==> src/rtl/jtag_host_pkg.sv <==
// rtl/jtag_host_pkg.sv - shared JTAG host command/state types, TMS sequences and responder opcodes
package jtag_host_pkg;

    typedef enum logic [1:0] {
        OP_TAP_RESET   = 2'd0,
        OP_IR_SCAN     = 2'd1,
        OP_DR_SCAN     = 2'd2,
        OP_IDLE_CYCLES = 2'd3
    } cmd_op_e;

    typedef enum logic [3:0] {
        ST_INIT,
        ST_READY,
        ST_RESET_WALK,
        ST_SEL_DR,
        ST_SEL_IR,
        ST_CAPTURE,
        ST_SHIFT,
        ST_EXIT1,
        ST_UPDATE,
        ST_RTI,
        ST_IDLE_RUN,
        ST_DONE
    } jtag_state_e;

    // TMS sequences around the shift phase, bit0 is driven first
    localparam logic [5:0] TMS_RESET_WALK = 6'b01_1111;
    localparam logic [3:0] TMS_IR_PREFIX  = 4'b0011;
    localparam logic [2:0] TMS_DR_PREFIX  = 3'b001;
    localparam logic [1:0] TMS_SUFFIX     = 2'b01;

    localparam int RESET_WALK_ONES = 5;
    localparam int CAPTURE_TICKS   = 2;

    localparam logic [3:0] OPC_IDCODE      = 4'b0001;
    localparam logic [3:0] OPC_READREG     = 4'b0010;
    localparam logic [3:0] OPC_SETREGISTER = 4'b0011;
    localparam logic [3:0] OPC_WRITEREG    = 4'b0111;
    localparam logic [3:0] OPC_RESETHI     = 4'b1011;
    localparam logic [3:0] OPC_RESETLO     = 4'b1100;
    localparam logic [3:0] OPC_BYPASS      = 4'b1111;

    function automatic logic [5:0] clamp_len(input logic [5:0] len, input int max_len);
        if (int'(len) > max_len) begin
            return 6'(max_len);
        end
        return len;
    endfunction

endpackage

==> src/rtl/jtag_tck_gen.sv <==
// rtl/jtag_tck_gen.sv - TCK divider: low then high for TCK_DIV clks each, with rise/fall strobes
module jtag_tck_gen
    import jtag_host_pkg::*;
#(
    parameter int TCK_DIV = 2
) (
    input  logic clk,
    input  logic rst_n,
    input  logic i_en,
    output logic o_tck,
    output logic o_tick_rise,
    output logic o_tick_fall
);

    localparam int CW = (TCK_DIV > 1) ? $clog2(2 * TCK_DIV) : 1;
    localparam logic [CW-1:0] RISE_AT = CW'(TCK_DIV - 1);
    localparam logic [CW-1:0] FALL_AT = CW'(2 * TCK_DIV - 1);

    logic [CW-1:0] r_cnt;
    logic          r_tck;

    always_ff @(posedge clk or negedge rst_n) begin
        if (!rst_n) begin
            r_cnt <= '0;
            r_tck <= 1'b0;
        end else if (!i_en) begin
            r_cnt <= '0;
            r_tck <= 1'b0;
        end else begin
            r_cnt <= (r_cnt == FALL_AT) ? '0 : r_cnt + 1'b1;
            if (r_cnt == RISE_AT) begin
                r_tck <= 1'b1;
            end else if (r_cnt == FALL_AT) begin
                r_tck <= 1'b0;
            end
        end
    end

    // Strobes mark the clk edge on which tck changes level
    assign o_tick_rise = i_en && (r_cnt == RISE_AT);
    assign o_tick_fall = i_en && (r_cnt == FALL_AT);
    assign o_tck       = r_tck;

endmodule

==> src/rtl/jtag_scan_master.sv <==
// rtl/jtag_scan_master.sv - JTAG TAP host: TAP reset, IR/DR scans and idle ticks from a command port
module jtag_scan_master
    import jtag_host_pkg::*;
#(
    parameter int TCK_DIV = 2,
    parameter int MAX_LEN = 32
) (
    input  logic               clk,
    input  logic               notReset,
    input  logic               cmd_valid,
    output logic               cmd_ready,
    input  logic [1:0]         cmd_op,
    input  logic [5:0]         cmd_len,
    input  logic [MAX_LEN-1:0] cmd_data,
    output logic               rsp_valid,
    output logic [MAX_LEN-1:0] rsp_data,
    output logic               busy,
    output logic               tck,
    output logic               tms,
    output logic               tdi,
    input  logic               tdo
);

    jtag_state_e        r_state, w_state_nxt;
    cmd_op_e            r_op, w_op_nxt;
    logic [5:0]         r_len, w_len_nxt;
    logic [5:0]         r_tick, w_tick_nxt;
    logic [MAX_LEN-1:0] r_data, w_data_nxt;
    logic [MAX_LEN-1:0] r_cap, w_cap_nxt;
    logic [MAX_LEN-1:0] r_rsp;
    logic               r_init, w_init_nxt;
    logic               r_tms, w_tms_nxt;
    logic               r_tdi, w_tdi_nxt;

    logic               w_idle;
    logic               w_tick_en;
    logic               w_tick_rise;
    logic               w_tick_fall;
    logic [5:0]         w_len_clamped;
    logic [MAX_LEN-1:0] w_bit;
    logic [MAX_LEN-1:0] w_sh;

    assign w_idle        = (r_state == ST_READY) || (r_state == ST_DONE);
    assign w_tick_en     = !w_idle && (r_state != ST_INIT);
    assign w_len_clamped = clamp_len(cmd_len, MAX_LEN);
    assign w_bit         = MAX_LEN'(1) << r_tick;

    assign cmd_ready = w_idle;
    assign busy      = !w_idle;
    assign rsp_valid = (r_state == ST_DONE);
    assign rsp_data  = r_rsp;
    assign tms       = r_tms;
    assign tdi       = r_tdi;

    jtag_tck_gen #(
        .TCK_DIV (TCK_DIV)
    ) u_tck_gen (
        .clk         (clk),
        .rst_n       (notReset),
        .i_en        (w_tick_en),
        .o_tck       (tck),
        .o_tick_rise (w_tick_rise),
        .o_tick_fall (w_tick_fall)
    );

    always_comb begin
        w_state_nxt = r_state;
        w_op_nxt    = r_op;
        w_len_nxt   = r_len;
        w_tick_nxt  = r_tick;
        w_data_nxt  = r_data;
        w_cap_nxt   = r_cap;
        w_init_nxt  = r_init;

        if (w_tick_rise && (r_state == ST_SHIFT) && tdo) begin
            w_cap_nxt = r_cap | w_bit;
        end

        unique case (r_state)
            ST_INIT: begin
                w_state_nxt = ST_RESET_WALK;
            end
            ST_READY, ST_DONE: begin
                w_state_nxt = ST_READY;
                if (cmd_valid) begin
                    w_op_nxt   = cmd_op_e'(cmd_op);
                    w_len_nxt  = w_len_clamped;
                    w_data_nxt = cmd_data;
                    w_cap_nxt  = '0;
                    case (cmd_op_e'(cmd_op))
                        OP_TAP_RESET:   w_state_nxt = ST_RESET_WALK;
                        OP_IDLE_CYCLES: w_state_nxt = (w_len_clamped == 6'd0) ? ST_DONE : ST_IDLE_RUN;
                        default:        w_state_nxt = (w_len_clamped == 6'd0) ? ST_DONE : ST_SEL_DR;
                    endcase
                end
            end
            default: begin
                // Every tick-consuming state only advances on the falling edge of tck
                if (w_tick_fall) begin
                    w_tick_nxt = r_tick + 6'd1;
                    case (r_state)
                        ST_RESET_WALK: if (r_tick == 6'(RESET_WALK_ONES - 1)) w_state_nxt = ST_RTI;
                        ST_RTI: begin
                            w_state_nxt = r_init ? ST_READY : ST_DONE;
                            w_init_nxt  = 1'b0;
                        end
                        ST_SEL_DR:     w_state_nxt = (r_op == OP_IR_SCAN) ? ST_SEL_IR : ST_CAPTURE;
                        ST_SEL_IR:     w_state_nxt = ST_CAPTURE;
                        ST_CAPTURE:    if (r_tick == 6'(CAPTURE_TICKS - 1)) w_state_nxt = ST_SHIFT;
                        ST_SHIFT:      if (r_tick == r_len - 6'd1) w_state_nxt = ST_EXIT1;
                        ST_EXIT1:      w_state_nxt = ST_UPDATE;
                        ST_UPDATE:     w_state_nxt = ST_DONE;
                        ST_IDLE_RUN:   if (r_tick == r_len - 6'd1) w_state_nxt = ST_DONE;
                        default:       w_state_nxt = ST_READY;
                    endcase
                end
            end
        endcase

        if (w_state_nxt != r_state) begin
            w_tick_nxt = '0;
        end
    end

    // Pin values are computed for the upcoming tick and only move at tick boundaries
    always_comb begin
        w_sh      = w_data_nxt >> w_tick_nxt;
        w_tms_nxt = 1'b0;
        w_tdi_nxt = 1'b0;
        unique case (w_state_nxt)
            ST_INIT:       w_tms_nxt = 1'b1;
            ST_RESET_WALK: w_tms_nxt = TMS_RESET_WALK[0];
            ST_RTI:        w_tms_nxt = TMS_RESET_WALK[5];
            ST_SEL_DR:     w_tms_nxt = TMS_DR_PREFIX[0];
            ST_SEL_IR:     w_tms_nxt = TMS_IR_PREFIX[1];
            ST_CAPTURE:    w_tms_nxt = TMS_DR_PREFIX[1];
            ST_SHIFT: begin
                w_tms_nxt = (w_tick_nxt == w_len_nxt - 6'd1);
                w_tdi_nxt = w_sh[0];
            end
            ST_EXIT1:      w_tms_nxt = TMS_SUFFIX[0];
            ST_UPDATE:     w_tms_nxt = TMS_SUFFIX[1];
            default:       w_tms_nxt = 1'b0;
        endcase
    end

    always_ff @(posedge clk or negedge notReset) begin
        if (!notReset) begin
            r_state <= ST_INIT;
            r_op    <= OP_TAP_RESET;
            r_len   <= '0;
            r_tick  <= '0;
            r_data  <= '0;
            r_cap   <= '0;
            r_rsp   <= '0;
            r_init  <= 1'b1;
            r_tms   <= 1'b1;
            r_tdi   <= 1'b0;
        end else begin
            r_state <= w_state_nxt;
            r_op    <= w_op_nxt;
            r_len   <= w_len_nxt;
            r_tick  <= w_tick_nxt;
            r_data  <= w_data_nxt;
            r_cap   <= w_cap_nxt;
            r_init  <= w_init_nxt;
            r_tms   <= w_tms_nxt;
            r_tdi   <= w_tdi_nxt;
            if (w_state_nxt == ST_DONE) begin
                r_rsp <= w_cap_nxt;
            end
        end
    end

endmodule

==> config.mk <==
export PLATFORM = asap7
export DESIGN_NAME = jtag_scan_master
export DESIGN_NICKNAME = d
export VERILOG_FILES = /design/src/rtl/jtag_host_pkg.sv /design/src/rtl/jtag_tck_gen.sv /design/src/rtl/jtag_scan_master.sv
export SDC_FILE = /design/constraint.sdc
export NUM_CORES = 1
export LEC_CHECK = 0
export BUFFER_PORTS_ARGS = -buffer_cell BUFx2_ASAP7_75t_R
export CELL_PAD_IN_SITES_DETAIL_PLACEMENT = 1
export CELL_PAD_IN_SITES_GLOBAL_PLACEMENT = 2
export CORE_MARGIN = 1.2
export CORE_UTILIZATION = 30
export CORNER = WC
export CTS_BUF_LIST = BUFx4_ASAP7_75t_R
export CTS_CLUSTER_SIZE = 40
export DETAILED_ROUTE_END_ITERATION = 8
export PLACE_DENSITY_LB_ADDON = 0.1
export SKIP_CTS_REPAIR_TIMING = 1
export SLEW_MARGIN = 20
export SYNTH_ARGS = -nofsm -noshare
export SYNTH_HDL_FRONTEND = slang
export SYNTH_SLANG_ARGS = --single-unit
export TNS_END_PERCENT = 1
==> constraint.sdc <==
# times in ps, capacitances in fF
create_clock -name clk -period 1310 [get_ports clk]
set_input_delay 65.5 -clock clk [delete_from_list [all_inputs] [get_ports clk]]
set_output_delay 65.5 -clock clk [all_outputs]
set_load 0.5 [all_outputs]
======== After elaboration in Yosys (flattened, before gate mapping) ========
Cells that the tools add are included.
storage, ports and cells
  register bits ........................... 120
  output and inout port bits .............. 38
  word-level logic and storage cells ...... 98
operators by class
  add/sub/neg operators ................... 4
  magnitude comparators ................... 1
  eq/ne operators ......................... 27
  shift operators ......................... 2
  mux-type cells .......................... 33
  bitwise logic cells ..................... 2
  reduce and logical (&&, ||, !) cells .... 17
operators by type and width
  kind                  count
  $mux 32               5
  $mux 6                7
  $pmux 4 s9            1
  $mux 4                8
  $or 32x32->32         1
  $shl 1x6->32 const A  1
  $shr 32x6->1          1
  $eq 4x3->1 const B    7
  $eq 4x4->1 const B    5
  $eq 4x2->1 const B    4
  $pmux 4 s2            2
  $eq 6x6->1            2
  $sub 6x1->6 const B   2
  $logic_not 4->1       2
  $mux 1                7
  $add 6x1->6 const B   1
  $eq 6x1->1 const B    1
  $eq 6x3->1 const B    1
  $gt 6x6->1 const B    1
  $logic_not 6->1       1
  $logic_and 1x1->1     5
  $reduce_or 5->1       1
  $eq 2x1->1 const B    2
  $eq 2x2->1 const B    2
  other kinds (15)      16

======== Longest topological paths before layout ========
Gate-level depths: netlist of run 1.
  depth after elaboration ................. 12
  mapped depth ............................ 16
  mapped depth without buffers ............ 13

======== Modules after synthesis ========
A second synthesis of run 1 with hierarchy kept.
unflattened totals
  cell total of the unflattened synthesis .. 670
  area total of the unflattened synthesis .. 97.788 µm²
by module, submodules not included
  module            instances  cells each  area each (µm²)  sequential area each (µm²)
  jtag_scan_master  1          655         95.645           44.352
  jtag_tck_gen      1          15          2.143            1.137

======== Worst setup path before layout of run 1 ========
No wires, ideal clock.
  path kind ............................... flip-flop to flip-flop
  start point ............................. register r_state[3]
  end point ............................... register r_tdi, in the netlist tdi
  arrival ................................. 705.1 ps
  required time ........................... 1275.9 ps
  slack ................................... 570.8 ps
  stages on the path, launching flop included .. 15
  path buffers ............................ 2
  period minus slack after synthesis ...... 739.2 ps
  cells stage by stage .................... DFFASRHQNx1 > BUFx3 > OR3x1 > AO21x1 > BUFx3 > AND2x2 > AO21x1 > AO21x1 > OR4x2 > OR2x6 > INVx8 > OR3x2 > OA33x2 > AND5x2 > AO22x2
between the ends
  longest elaborated chain between the ends .. 11
  elaborated cells on any way between the ends .. 34
ends and longest elaborated chain
  element                                             RTL line                 source
  start: declaration                                  jtag_scan_master.sv:24   jtag_state_e r_state, w_state_nxt;
  start signal: assignment                            jtag_scan_master.sv:160  r_state <= w_state_nxt;
  branches (longest 8 deep; another with $pmux 4 s9)  n/a
  $mux 6 *                                            jtag_scan_master.sv:120  if (w_state_nxt != r_state) begin
  named net w_tick_nxt[1]                             jtag_scan_master.sv:27   logic [5:0] r_tick, w_tick_nxt;
  $shr 32x6->1 *                                      jtag_scan_master.sv:127  w_sh = w_data_nxt >> w_tick_nxt;
  $mux 1 *                                            jtag_scan_master.sv:130  unique case (w_state_nxt)
  named net w_tdi_nxt                                 jtag_scan_master.sv:33   logic r_tdi, w_tdi_nxt;
  end signal: assignment                              jtag_scan_master.sv:168  r_tdi <= w_tdi_nxt;
  end: declaration                                    jtag_scan_master.sv:33
Mark *: on every way through the listed nets, which the timed path passes.
A chain may end at the register's enable or synchronous reset.

======== Worst setup path in the final report of run 1 ========
  start point ............................. register r_state[0]
  end point ............................... register r_tdi, in the netlist tdi
The elaborated chain is that of the path after synthesis.

==> insert_results.sql, run 1 <==
INSERT INTO impl_metrics (metric_group, metric, value, unit) VALUES
('floorplanning', 'die_area', '416', 'um2'),
('cts', 'cts_max_level', '4', ''),
('run_status', 'outcome', 'complete, no violations', ''),
('timing', 'period_needed', '927', 'ps'),
('timing', 'final.setup.tns', '0', 'ps'),
('global_routing', 'grt_pass1_vias', '6452', ''),
('cts', 'cts-root-to-sink-buffers', '2', ''),
('finish', 'finish.utilization', '36.0', '%'),
('critical_path', 'critical_path_required', '1390', 'ps'),
('yosys', 'yosys.cell_count.top_type', 'DFFASRHQNx1_ASAP7_75t_R', ''),
('floorplanning', 'fp.dieW', '20.4', 'um'),
('timing', 'grt_setup_unrepaired', 'false', ''),
('timing', 'hold_viol_final', '0', ''),
('cts', 'clock-sinks', '120', ''),
('pwr', 'clkPwrFrac', '13.5', '%'),
('critical_path', 'cp_max_fo', '15', ''),
('pwr', 'netSwitchingFraction', '39.3', '%'),
('timing', 'worst_slew_pin_slew', '243', 'ps'),
('detailed_routing', 'drt-pass1-iter-count', '2', ''),
('finish', 'seqCellArea', '45.5', 'um2'),
('timing', 'upper_clock_frequency_limit', '1080', 'MHz'),
('detailed_routing', 'vias_per_cell', '6.42', ''),
('pwr', 'intPower', '0.259', 'mW'),
('yosys', 'number_of_warning_messages_in_the_yosys_log', '1', ''),
('placed_design', 'finalWeightedCongestion', '0.561', ''),
('global_routing', 'grt_max_degree', '73', ''),
('timing', 'maxSlewViolCount', '0', ''),
('placed_design', 'place_ws', '396', 'ps'),
('timing', 'post_layout_worst_setup_margin', '383', 'ps'),
('placed_design', 'io_buf_count', '81', ''),
('cts', 'tritoncts', 'built', ''),
('cts', 'root_buffer_cell', 'BUFx4_ASAP7_75t_R', ''),
('finish', 'syn2layout_area_growth', '18.4', '%'),
('yosys', 'ranking_of_synthesized_cells_by_area', 'DFFASRHQNx1_ASAP7_75t_R, NAND2x1_ASAP7_75t_R, OA21x2_ASAP7_75t_R', ''),
('floorplanning', 'coreArea', '319', 'um2'),
('critical_path', 'crit_slowest_cell', 'DFFASRHQNx1_ASAP7_75t_R', ''),
('pwr', 'power.density_cell_area', '3720', 'nW/um2'),
('detailed_routing', 'detail_route.drc_violations', '0', ''),
('global_routing', 'grt_pass1_wl', '3470', 'um'),
('yosys', 'fraction_of_synthesized_cell_area_taken_by_the_top_area_cell_type', '46.8', '%'),
('pwr', 'p_comb_share', '52.6', '%'),
('timing', 'worst_slew_margin_rel', '24.0', '%'),
('job', 'drv.max_cap_violation_count', '0', ''),
('critical_path', 'crit_type', 'reg -> reg', ''),
('yosys', 'synth-async-reset-ratio', '100', '%'),
('pwr', 'total_leakage_power', '1120', 'nW'),
('detailed_routing', 'dr.first_iter.drc_count', '140', ''),
('critical_path', 'timing.critical_path.from_type', 'flip-flop', ''),
('finish', 'nNetsFinal', '937', ''),
('yosys', 'synthTopCellsByCount', 'DFFASRHQNx1_ASAP7_75t_R, INVx1_ASAP7_75t_R, NAND2x1_ASAP7_75t_R, AO21x1_ASAP7_75t_R, OA21x2_ASAP7_75t_R', ''),
('critical_path', 'setup_crit_end_kind', 'flip-flop', ''),
('detailed_routing', 'vias', '6666', ''),
('timing', 'fin_skew', '9.19', 'ps'),
('pwr', 'sequential_group_share_of_total_power', '33.9', '%'),
('timing', 'period_share', '70.8', '%'),
('floorplanning', 'io-pin-count', '82', ''),
('yosys', 'postSynthRegisterBits', '120', ''),
('yosys', 'synth.avg_cell_area', '0.144', 'um2'),
('detailed_routing', 'ant_nets', '0', ''),
('yosys', 'netlist.top_cell.by_area', 'DFFASRHQNx1_ASAP7_75t_R', ''),
('yosys', 'post_synthesis_sequential_area_ratio', '46.8', '%'),
('timing', 'finalSetupViolCount', '0', ''),
('floorplanning', 'starting_density_of_the_core', '30.4', '%'),
('critical_path', 'crit_path_cell_trace', 'INVx1 -> AND4x1 -> OA21x2 -> NOR2x1 -> AO21x1 -> OR5x1 -> INVx3 -> AND2x2 -> OA33x2 -> AND5x1 -> AO22x2', ''),
('floorplanning', 'rows', '66', ''),
('global_routing', 'globalRouteOverflowTotal', '0', ''),
('detailed_routing', 'postRouteWirelength', '2270', 'um'),
('critical_path', 'timing.critical_path.slowest_cell_delay', '165', 'ps'),
('yosys', 'synth_cells', '673', ''),
('placed_design', 'dp.final_hpwl', '1640', 'um'),
('cts', 'numCtsBuffers', '17', '');
critical path: cells and delay by family, from the launching register on:
family                 cells  cell delay [ps]
flip-flops                 1              165
buffers and inverters      2              132
AO/OA/AOI/OAI              4              190
AND/OR/NAND/NOR            5              399
final cells by class:
cell class,instances,area share [%]
multi-input combinational,438,39.0
clock buffer,19,1.68
timing repair buffer,122,8.02
tie,120,4.56
clock inverter,13,0.874
sequential,120,39.5
inverter,74,3.01
tap,132,3.34
metal layers:
metal	GRT usage, %	wire [um]	share of wire, %
M7	0	0	0
M6	0	0	0
M5	1.81	67	3.0
M4	1.85	112	4.9
M3	14.0	1160	51
M2	14.7	934	41
registers in the layout, summed over array words and instances, names as in the netlist:
register and cells:
r_len 6, u_tck_gen.o_tck 1, r_tick 6, tdi 1, r_state 4, r_init 1
r_data 32, r_cap 32, r_op 2, u_tck_gen.r_cnt 2, tms 1, rsp_data 32
logic make-up (layout without fill, tap and decap cells):
group | Yosys count | in the layout | share of synthesized area (%)
compound gates | 168 | 168 | 18.6
xor+xnor | 26 | 26 | 4.35
buf+inv | 114 | 228 | 6.98
simple gates | 244 | 244 | 23.2
flops | 120 | 120 | 46.8
other cells | 1 | 120 | 0.0450
through the flow:
stage	area, um2	std cells	power, mW
floorplan	102	792	0.341
global placement	109	969	0.369
detailed placement	110	971	0.373
CTS	113	1003	0.431
global route	115	1038	0.449
finish	115	1038	0.428
cells in the final DEF, fill, tap and decap left out, types with 2 or more instances in the layout:
cell type                count
INVx2_ASAP7_75t_R            6
OA21x2_ASAP7_75t_R          49
OR5x1_ASAP7_75t_R            5
AOI22x1_ASAP7_75t_R          2
AND4x1_ASAP7_75t_R          16
AOI21x1_ASAP7_75t_R         32
INVx5_ASAP7_75t_R            3
AND5x1_ASAP7_75t_R           4
XNOR2x1_ASAP7_75t_R          3
INVx8_ASAP7_75t_R            2
OR4x1_ASAP7_75t_R            8
AO32x1_ASAP7_75t_R           6
AO211x2_ASAP7_75t_R          2
XNOR2x2_ASAP7_75t_R         19
OR3x1_ASAP7_75t_R           18
XOR2x2_ASAP7_75t_R           3
NOR2x1_ASAP7_75t_R          47
BUFx2_ASAP7_75t_R          115
OAI21x1_ASAP7_75t_R          3
INVx1_ASAP7_75t_R           71
AO21x1_ASAP7_75t_R          56
INVx3_ASAP7_75t_R            3
AO221x1_ASAP7_75t_R          5
NOR3x1_ASAP7_75t_R           2
OA22x2_ASAP7_75t_R           3
AOI211x1_ASAP7_75t_R         3
BUFx6f_ASAP7_75t_R           2
OR2x2_ASAP7_75t_R           10
OA33x2_ASAP7_75t_R           2
OA211x2_ASAP7_75t_R          2
BUFx5_ASAP7_75t_R            3
NAND2x1_ASAP7_75t_R         70
AND3x1_ASAP7_75t_R          19
BUFx4_ASAP7_75t_R           19
DFFASRHQNx1_ASAP7_75t_R    120
AND2x2_ASAP7_75t_R          39
TIEHIx1_ASAP7_75t_R        120
worst paths after layout:
check / start / to / slack [ps] / cells past startpoint
setup / recovery: r_state[0]$_DFF_PN0_ / tdi$_DFF_PN0_ / 383 / 11
setup reg to reg: r_state[0]$_DFF_PN0_ / tdi$_DFF_PN0_ / 383 / 11
min in group clk: cmd_len[1] / r_len[1]$_DFF_PN0_ / 9 / 4
max in group asynchronous: notReset / tdi$_DFF_PN0_ / 1085 / 3
hold / removal: notReset / rsp_data[27]$_DFFE_PN0P_ / 4 / 2
hold reg to reg: r_cap[18]$_DFF_PN0_ / r_cap[18]$_DFF_PN0_ / 81 / 1
power by group through the flow:
stage / Clock, mW / Sequential (mW) / Combinational (mW)
after global placement: 0 / 0.148 / 0.221
after floorplan: 0 / 0.139 / 0.201
after global routing: 0.0627 / 0.148 / 0.239
final: 0.0578 / 0.145 / 0.225
after CTS: 0.0596 / 0.146 / 0.226
after detailed placement: 0 / 0.148 / 0.225
Power figures use the tool's default switching activity.
==> run 2, diff against run 1 <==
Clock period 1310 ps to 750 ps, I/O delays scaled along.
==> run 2 against run 1 <==
  * Maximum frequency up 26%
  * Sequential power up 68%
  * Total power up 82%
  * Global-route usage up 0.16 points
  * Clock power up 70%
  * Critical path type unchanged
  * Core utilization up 2.3 points
  * Cell area up 6.3%
  * Sequential share of layout area down 2.3 points
  * First-iteration DRC count up 21%
  * Critical path depth up 5
==> insert_results.sql, run 2 (synthesis results as in run 1) <==
INSERT INTO impl_metrics (metric_group, metric, value, unit) VALUES
('critical_path', 'crit_type', 'reg -> reg', ''),
('detailed_routing', 'drt-wirelength-per-cell', '2.05', 'um'),
('cts', 'clk_transition_reported_paths', '35', 'ps'),
('pwr', 'total_leakage_power', '1260', 'nW'),
('cts', 'tritoncts', 'built', ''),
('finish', 'final_common_cell', 'BUFx2_ASAP7_75t_R', ''),
('global_routing', 'grt_max_degree', '82', ''),
('timing', 'hold_viol_final', '0', ''),
('run_status', 'outcome', 'complete, no violations', ''),
('critical_path', 'crit_path_cell_trace', 'BUFx3 -> XOR2x1 -> OR3x2 -> INVx8 -> BUFx6f -> NAND2x1 -> OAI21x1 -> OAI22x1 -> BUFx3 -> OR4x2 -> OR2x6 -> INVx8 -> AO221x1 -> AO21x1 -> AND5x2 -> AO22x2', ''),
('finish', 'seqCellArea', '45.5', 'um2'),
('finish', 'final_cell_count_no_fill', '1128', ''),
('cts', 'clock-sinks', '120', ''),
('detailed_routing', 'dr.first_iter.drc_count', '169', ''),
('detailed_routing', 'vias_per_cell', '6.23', ''),
('finish', 'nNetsFinal', '1028', ''),
('finish', 'multi_input_area', '44.9', 'um2'),
('placed_design', 'post-place-cells', '1016', ''),
('floorplanning', 'rows', '66', ''),
('critical_path', 'setup_crit_end_kind', 'flip-flop', ''),
('finish', 'final_layout_size_suffix_gt1_share', '38.8', '%'),
('global_routing', 'grt.total_usage', '6.81', '%'),
('critical_path', 'critical_path_required', '828', 'ps'),
('placed_design', 'dpl-instance-area', '113', 'um2'),
('job', 'drv.max_cap_violation_count', '0', ''),
('global_routing', 'globalRouteOverflowTotal', '0', ''),
('finish', 'syn2layout_area_growth', '25.8', '%'),
('critical_path', 'timing.critical_path.from_type', 'flip-flop', ''),
('floorplanning', 'die_area', '416', 'um2'),
('pwr', 'ir_worst_vdd', '0.00143', 'V'),
('timing', 'fin_skew', '8.63', 'ps'),
('cts', 'cts_max_level', '4', ''),
('floorplanning', 'io-pin-count', '82', ''),
('detailed_routing', 'vias', '7024', ''),
('finish', 'fillers', '1976', ''),
('cts', 'cts-root-to-sink-buffers', '2', ''),
('detailed_routing', 'detailroute.wirelength.m4', '128', 'um'),
('floorplanning', 'starting_density_of_the_core', '30.4', '%'),
('finish', 'design_area', '122', 'um2'),
('floorplanning', 'die_h', '20.4', 'um'),
('critical_path', 'timing.critical_path.slowest_cell_delay', '111', 'ps'),
('finish', 'antenna_cells_inserted', '0', ''),
('detailed_routing', 'drt-pass1-iter-count', '4', ''),
('floorplanning', 'coreArea', '319', 'um2'),
('critical_path', 'crit_slowest_cell', 'DFFASRHQNx1_ASAP7_75t_R', ''),
('cts', 'worstSkewPairLatency', '110', 'ps'),
('timing', 'period_share', '98.3', '%'),
('detailed_routing', 'ant_nets', '0', ''),
('critical_path', 'cp_max_fo', '8', ''),
('critical_path', 'cp.buffers_inverters', '5', ''),
('timing', 'finalSetupViolCount', '0', ''),
('finish', 'most-common-layout-cells', 'BUFx2_ASAP7_75t_R, DFFASRHQNx1_ASAP7_75t_R, TIEHIx1_ASAP7_75t_R', ''),
('timing', 'worst_slew_margin_rel', '35.6', '%'),
('global_routing', 'grt_pass1_wl', '3580', 'um'),
('placed_design', 'io_buf_count', '81', ''),
('floorplanning', 'fp.dieW', '20.4', 'um'),
('timing', 'period_needed', '737', 'ps'),
('detailed_routing', 'route.layer.m2.wl', '941', 'um'),
('timing', 'upper_clock_frequency_limit', '1360', 'MHz'),
('pwr', 'power.density_cell_area', '6360', 'nW/um2'),
('timing', 'maxSlewViolCount', '0', ''),
('timing', 'post_layout_worst_setup_margin', '13.0', 'ps'),
('detailed_routing', 'postRouteWirelength', '2310', 'um'),
('placed_design', 'finalWeightedCongestion', '0.574', ''),
('critical_path', 'crit_family', 'simple AND/OR/NAND/NOR gates', ''),
('placed_design', 'dp.final_hpwl', '1740', 'um'),
('placed_design', 'place_ws', '-7.21', 'ps'),
('global_routing', 'grt_pass1_vias', '6641', ''),
('timing', 'worst_slew_pin_slew', '206', 'ps'),
('detailed_routing', 'm3RoutedLength', '1180', 'um'),
('detailed_routing', 'detail_route.drc_violations', '0', ''),
('min_path', 'hold_path_class', 'in -> reg', ''),
('cts', 'root_buffer_cell', 'BUFx4_ASAP7_75t_R', ''),
('critical_path', 'critical_path_arrival', '815', 'ps'),
('cts', 'numCtsBuffers', '17', '');
run 2: cell count changes in the layout (fill, tap and decap cells not counted), sizes merged:
cell and delta:
INV -3, BUF +93
run 2: area by class of cell:
cell class / count / area share, %
repair buffers: 213 / 13.5
flip-flops and latches: 120 / 37.2
clock buffers: 21 / 1.75
inverters: 74 / 2.86
well taps: 132 / 3.15
multi-input cells: 438 / 36.7
clock inverters: 10 / 0.572
tie cells: 120 / 4.29
run 2: final timing paths:
path / slack (ps) / cells after the start / startpoint / to
worst max-delay path: 13 / 16 / r_state[1]$_DFF_PN0_ / tdi$_DFF_PN0_
worst min-delay path: 7 / 4 / cmd_len[5] / r_len[0]$_DFF_PN0_
worst max register to register: 13 / 16 / r_state[1]$_DFF_PN0_ / tdi$_DFF_PN0_
worst min register to register: 81 / 1 / r_cap[27]$_DFF_PN0_ / r_cap[27]$_DFF_PN0_
max in group asynchronous: 628 / 5 / notReset / r_cap[0]$_DFF_PN0_
min in group asynchronous: 23 / 5 / notReset / rsp_data[25]$_DFFE_PN0P_
run 2: worst reg2reg max path, stage delays in order, from the launching register on:
cell	delay (ps)
DFFASRHQNx1_ASAP7_75t_R	111
BUFx3_ASAP7_75t_R	42
XOR2x1_ASAP7_75t_R	40
OR3x2_ASAP7_75t_R	68
INVx8_ASAP7_75t_R	15
BUFx6f_ASAP7_75t_R	27
NAND2x1_ASAP7_75t_R	16
OAI21x1_ASAP7_75t_R	31
OAI22x1_ASAP7_75t_R	27
BUFx3_ASAP7_75t_R	36
OR4x2_ASAP7_75t_R	73
OR2x6_ASAP7_75t_R	49
INVx8_ASAP7_75t_R	16
AO221x1_ASAP7_75t_R	31
AO21x1_ASAP7_75t_R	31
AND5x2_ASAP7_75t_R	59
AO22x2_ASAP7_75t_R	33
run 2: where the power goes:
group          internal [mW]  total, mW  switching, mW
registers              0.211      0.244         0.0333
clock network         0.0428     0.0983         0.0555
logic                  0.226      0.435          0.208
total                  0.479      0.777          0.297
run 2: stage by stage:
stage / utilization [%] / TNS [ps] / total power [mW] / hold slack (ps)
after floorplan: - / 0 / 0.594 / -5.34
after global placement: 35.4 / 0 / 0.670 / 62.8
after detailed placement: 35.4 / -7.21 / 0.674 / 64.0
after CTS: 36.3 / -15.5 / 0.774 / -62.4
after global routing: 38.3 / -2.34 / 0.815 / 1.26
final: 38.3 / 0 / 0.777 / 6.57
run 2: metal layers:
| layer | global-route usage (%) | vias up | share of wire [%] |
|---|---|---|---|
| M4 | 1.77 | 62 | 5.5 |
| M3 | 14.1 | 250 | 51 |
| M7 | 0 | - | 0 |
| M6 | 0 | 0 | 0 |
| M5 | 1.67 | 0 | 2.5 |
| M2 | 15.6 | 3971 | 41 |
| M1 | - | 2741 | - |
==> run 3, diff against run 2 <==
Clock period 750 ps to 755 ps, I/O delays scaled along.
==> run 3 against run 2 <==
  * Global-route usage down 0.12 points
  * Die area stayed put
  * Core utilization about the same
  * Cell area about the same
  * Clock power about the same
  * Sequential share of layout area about the same
  * Register-to-register slack barely moved
  * Flip-flop and latch count stayed put
  * First-iteration DRC count is 24% higher
  * Critical path depth is 4 lower
  * Largest cell class unchanged
  * Largest power group unchanged
==> insert_results.sql, run 3 (synthesis results as in run 1) <==
INSERT INTO impl_metrics (metric_group, metric, value, unit) VALUES
('global_routing', 'gr-usage-m3', '14.0', '%'),
('finish', 'design_area', '122', 'um2'),
('cts', 'worstSkewPairLatency', '110', 'ps'),
('detailed_routing', 'vias', '7039', ''),
('timing', 'finalSetupViolCount', '0', ''),
('finish', 'syn2layout_area_growth', '25.7', '%'),
('timing', 'maxSlewViolCount', '0', ''),
('critical_path', 'cp_max_fo', '14', ''),
('floorplanning', 'fp.dieW', '20.4', 'um'),
('finish', 'multi_input_area', '44.9', 'um2'),
('global_routing', 'globalRoutem4Util', '1.81', '%'),
('critical_path', 'rrSetupSlack', '14', 'ps'),
('finish', 'seqCellArea', '45.5', 'um2'),
('cts', 'tritoncts', 'built', ''),
('pwr', 'ir_worst_vdd', '0.00140', 'V'),
('timing', 'worst_slew_pin_slew', '206', 'ps'),
('cts', 'root_buffer_cell', 'BUFx4_ASAP7_75t_R', ''),
('critical_path', 'critical_path_arrival', '844', 'ps'),
('placed_design', 'dpl-instance-area', '113', 'um2'),
('critical_path', 'critical_path_required', '857', 'ps'),
('global_routing', 'grt_pass1_wl', '3540', 'um'),
('floorplanning', 'starting_density_of_the_core', '30.4', '%'),
('run_status', 'outcome', 'complete, no violations', ''),
('floorplanning', 'die_h', '20.4', 'um'),
('placed_design', 'io_buf_count', '81', ''),
('pwr', 'power.density_cell_area', '6330', 'nW/um2'),
('timing', 'period_share', '98.2', '%'),
('detailed_routing', 'vias_per_cell', '6.24', ''),
('floorplanning', 'coreArea', '319', 'um2'),
('critical_path', 'crit_type', 'reg -> reg', ''),
('finish', 'antenna_cells_inserted', '0', ''),
('cts', 'cts-root-to-sink-buffers', '2', ''),
('placed_design', 'finalWeightedCongestion', '0.578', ''),
('timing', 'fin_skew', '8.07', 'ps'),
('job', 'drv.max_cap_violation_count', '0', ''),
('detailed_routing', 'postRouteWirelength', '2290', 'um'),
('finish', 'most-common-layout-cells', 'BUFx2_ASAP7_75t_R, DFFASRHQNx1_ASAP7_75t_R, TIEHIx1_ASAP7_75t_R', ''),
('global_routing', 'grt_pass1_vias', '6597', ''),
('placed_design', 'dp.final_hpwl', '1710', 'um'),
('timing', 'worst_slew_margin_rel', '35.6', '%'),
('cts', 'numCtsBuffers', '17', ''),
('finish', 'final_layout_size_suffix_gt1_share', '38.8', '%'),
('timing', 'grt_setup_unrepaired', 'false', ''),
('detailed_routing', 'drt-pass1-iter-count', '4', ''),
('finish', 'final_common_cell', 'BUFx2_ASAP7_75t_R', ''),
('finish', 'finish.utilization', '38.3', '%'),
('floorplanning', 'rows', '66', ''),
('global_routing', 'grt.total_usage', '6.70', '%'),
('global_routing', 'busiest_layer', 'M2', ''),
('timing', 'hold_viol_final', '0', ''),
('timing', 'upper_clock_frequency_limit', '1350', 'MHz'),
('detailed_routing', 'detail_route.drc_violations', '0', ''),
('cts', 'clk_transition_reported_paths', '35', 'ps'),
('timing', 'final.setup.tns', '0', 'ps'),
('finish', 'nNetsFinal', '1027', ''),
('cts', 'cts_max_level', '4', ''),
('critical_path', 'timing.critical_path.from_type', 'flip-flop', ''),
('global_routing', 'grt_max_degree', '64', ''),
('min_path', 'hold_path_class', 'in -> reg', ''),
('floorplanning', 'die_area', '416', 'um2'),
('cts', 'clock-sinks', '120', ''),
('detailed_routing', 'dr.first_iter.drc_count', '209', ''),
('finish', 'fillers', '1937', ''),
('detailed_routing', 'ant_nets', '0', ''),
('critical_path', 'setup_crit_end_kind', 'flip-flop', ''),
('timing', 'post_layout_worst_setup_margin', '13.6', 'ps'),
('global_routing', 'groute.layer.m2.usage', '15.1', '%'),
('floorplanning', 'io-pin-count', '82', ''),
('timing', 'period_needed', '741', 'ps'),
('placed_design', 'place_ws', '-1.91', 'ps'),
('pwr', 'total_leakage_power', '1240', 'nW'),
('global_routing', 'globalRouteOverflowTotal', '0', ''),
('detailed_routing', 'drt-wirelength-per-cell', '2.03', 'um');
-- run 3: changes by cell type in the layout (fill, tap and decap cells not counted), moves of 2 or more --
cell	previous run	this run
BUFx6f_ASAP7_75t_R	9	5
INVx2_ASAP7_75t_R	7	4
BUFx2_ASAP7_75t_R	192	194
INVx4_ASAP7_75t_R	1	4
-- run 3: metal layers --
layer,routed length [um],up-vias
M1,-,2740
M6,0,0
M2,947,4028
M3,1170,210
M7,0,-
M4,117,61
M5,60,0
-- run 3: where the power goes --
| part | internal [mW] | switching [mW] | total, mW |
|---|---|---|---|
| Clock | 0.0425 | 0.0588 | 0.101 |
| Combinational | 0.223 | 0.206 | 0.430 |
| Sequential | 0.209 | 0.0334 | 0.243 |
| Total | 0.475 | 0.298 | 0.774 |
-- run 3: layout make-up --
type                            instances  area share, %
Multi-Input combinational cell        438           36.8
Tap cell                              132           3.15
Clock buffer                           20           1.67
Clock inverter                         12          0.787
Timing Repair Buffer                  212           13.3
Sequential cell                       120           37.2
Tie cell                              120           4.29
Inverter                               74           2.85
-- run 3: critical path: stages (launching register included) --
cell,delay [ps]
DFFASRHQNx1_ASAP7_75t_R,112
BUFx6f_ASAP7_75t_R,48
BUFx6f_ASAP7_75t_R,33
OR4x1_ASAP7_75t_R,60
AO21x1_ASAP7_75t_R,40
AO221x2_ASAP7_75t_R,69
AO21x1_ASAP7_75t_R,45
OR5x1_ASAP7_75t_R,83
BUFx3_ASAP7_75t_R,53
AND2x2_ASAP7_75t_R,41
OA33x2_ASAP7_75t_R,61
AND5x2_ASAP7_75t_R,43
AO22x2_ASAP7_75t_R,38
-- run 3: final timing paths --
path                                      startpoint                   to  cells after the start
worst max-delay path            r_state[3]$_DFF_PN0_        tdi$_DFF_PN0_                     12
worst min-delay path                      cmd_len[5]   r_len[0]$_DFF_PN0_                      4
worst max register to register  r_state[3]$_DFF_PN0_        tdi$_DFF_PN0_                     12
worst min register to register   r_cap[26]$_DFF_PN0_  r_cap[26]$_DFF_PN0_                      1
max in group asynchronous                   notReset  r_data[5]$_DFF_PN0_                      5
min in group asynchronous                   notReset        tms$_DFF_PN1_                      5
-- run 3: per-stage QoR --
stage | hold slack [ps] | cells | power, mW
after floorplan | -5.09 | 792 | 0.590
after detailed placement | 79.5 | 1011 | 0.665
after global placement | 80.1 | 1011 | 0.662
final | 7.19 | 1128 | 0.774
after global routing | 0.427 | 1128 | 0.811
after CTS | -48.4 | 1043 | 0.768
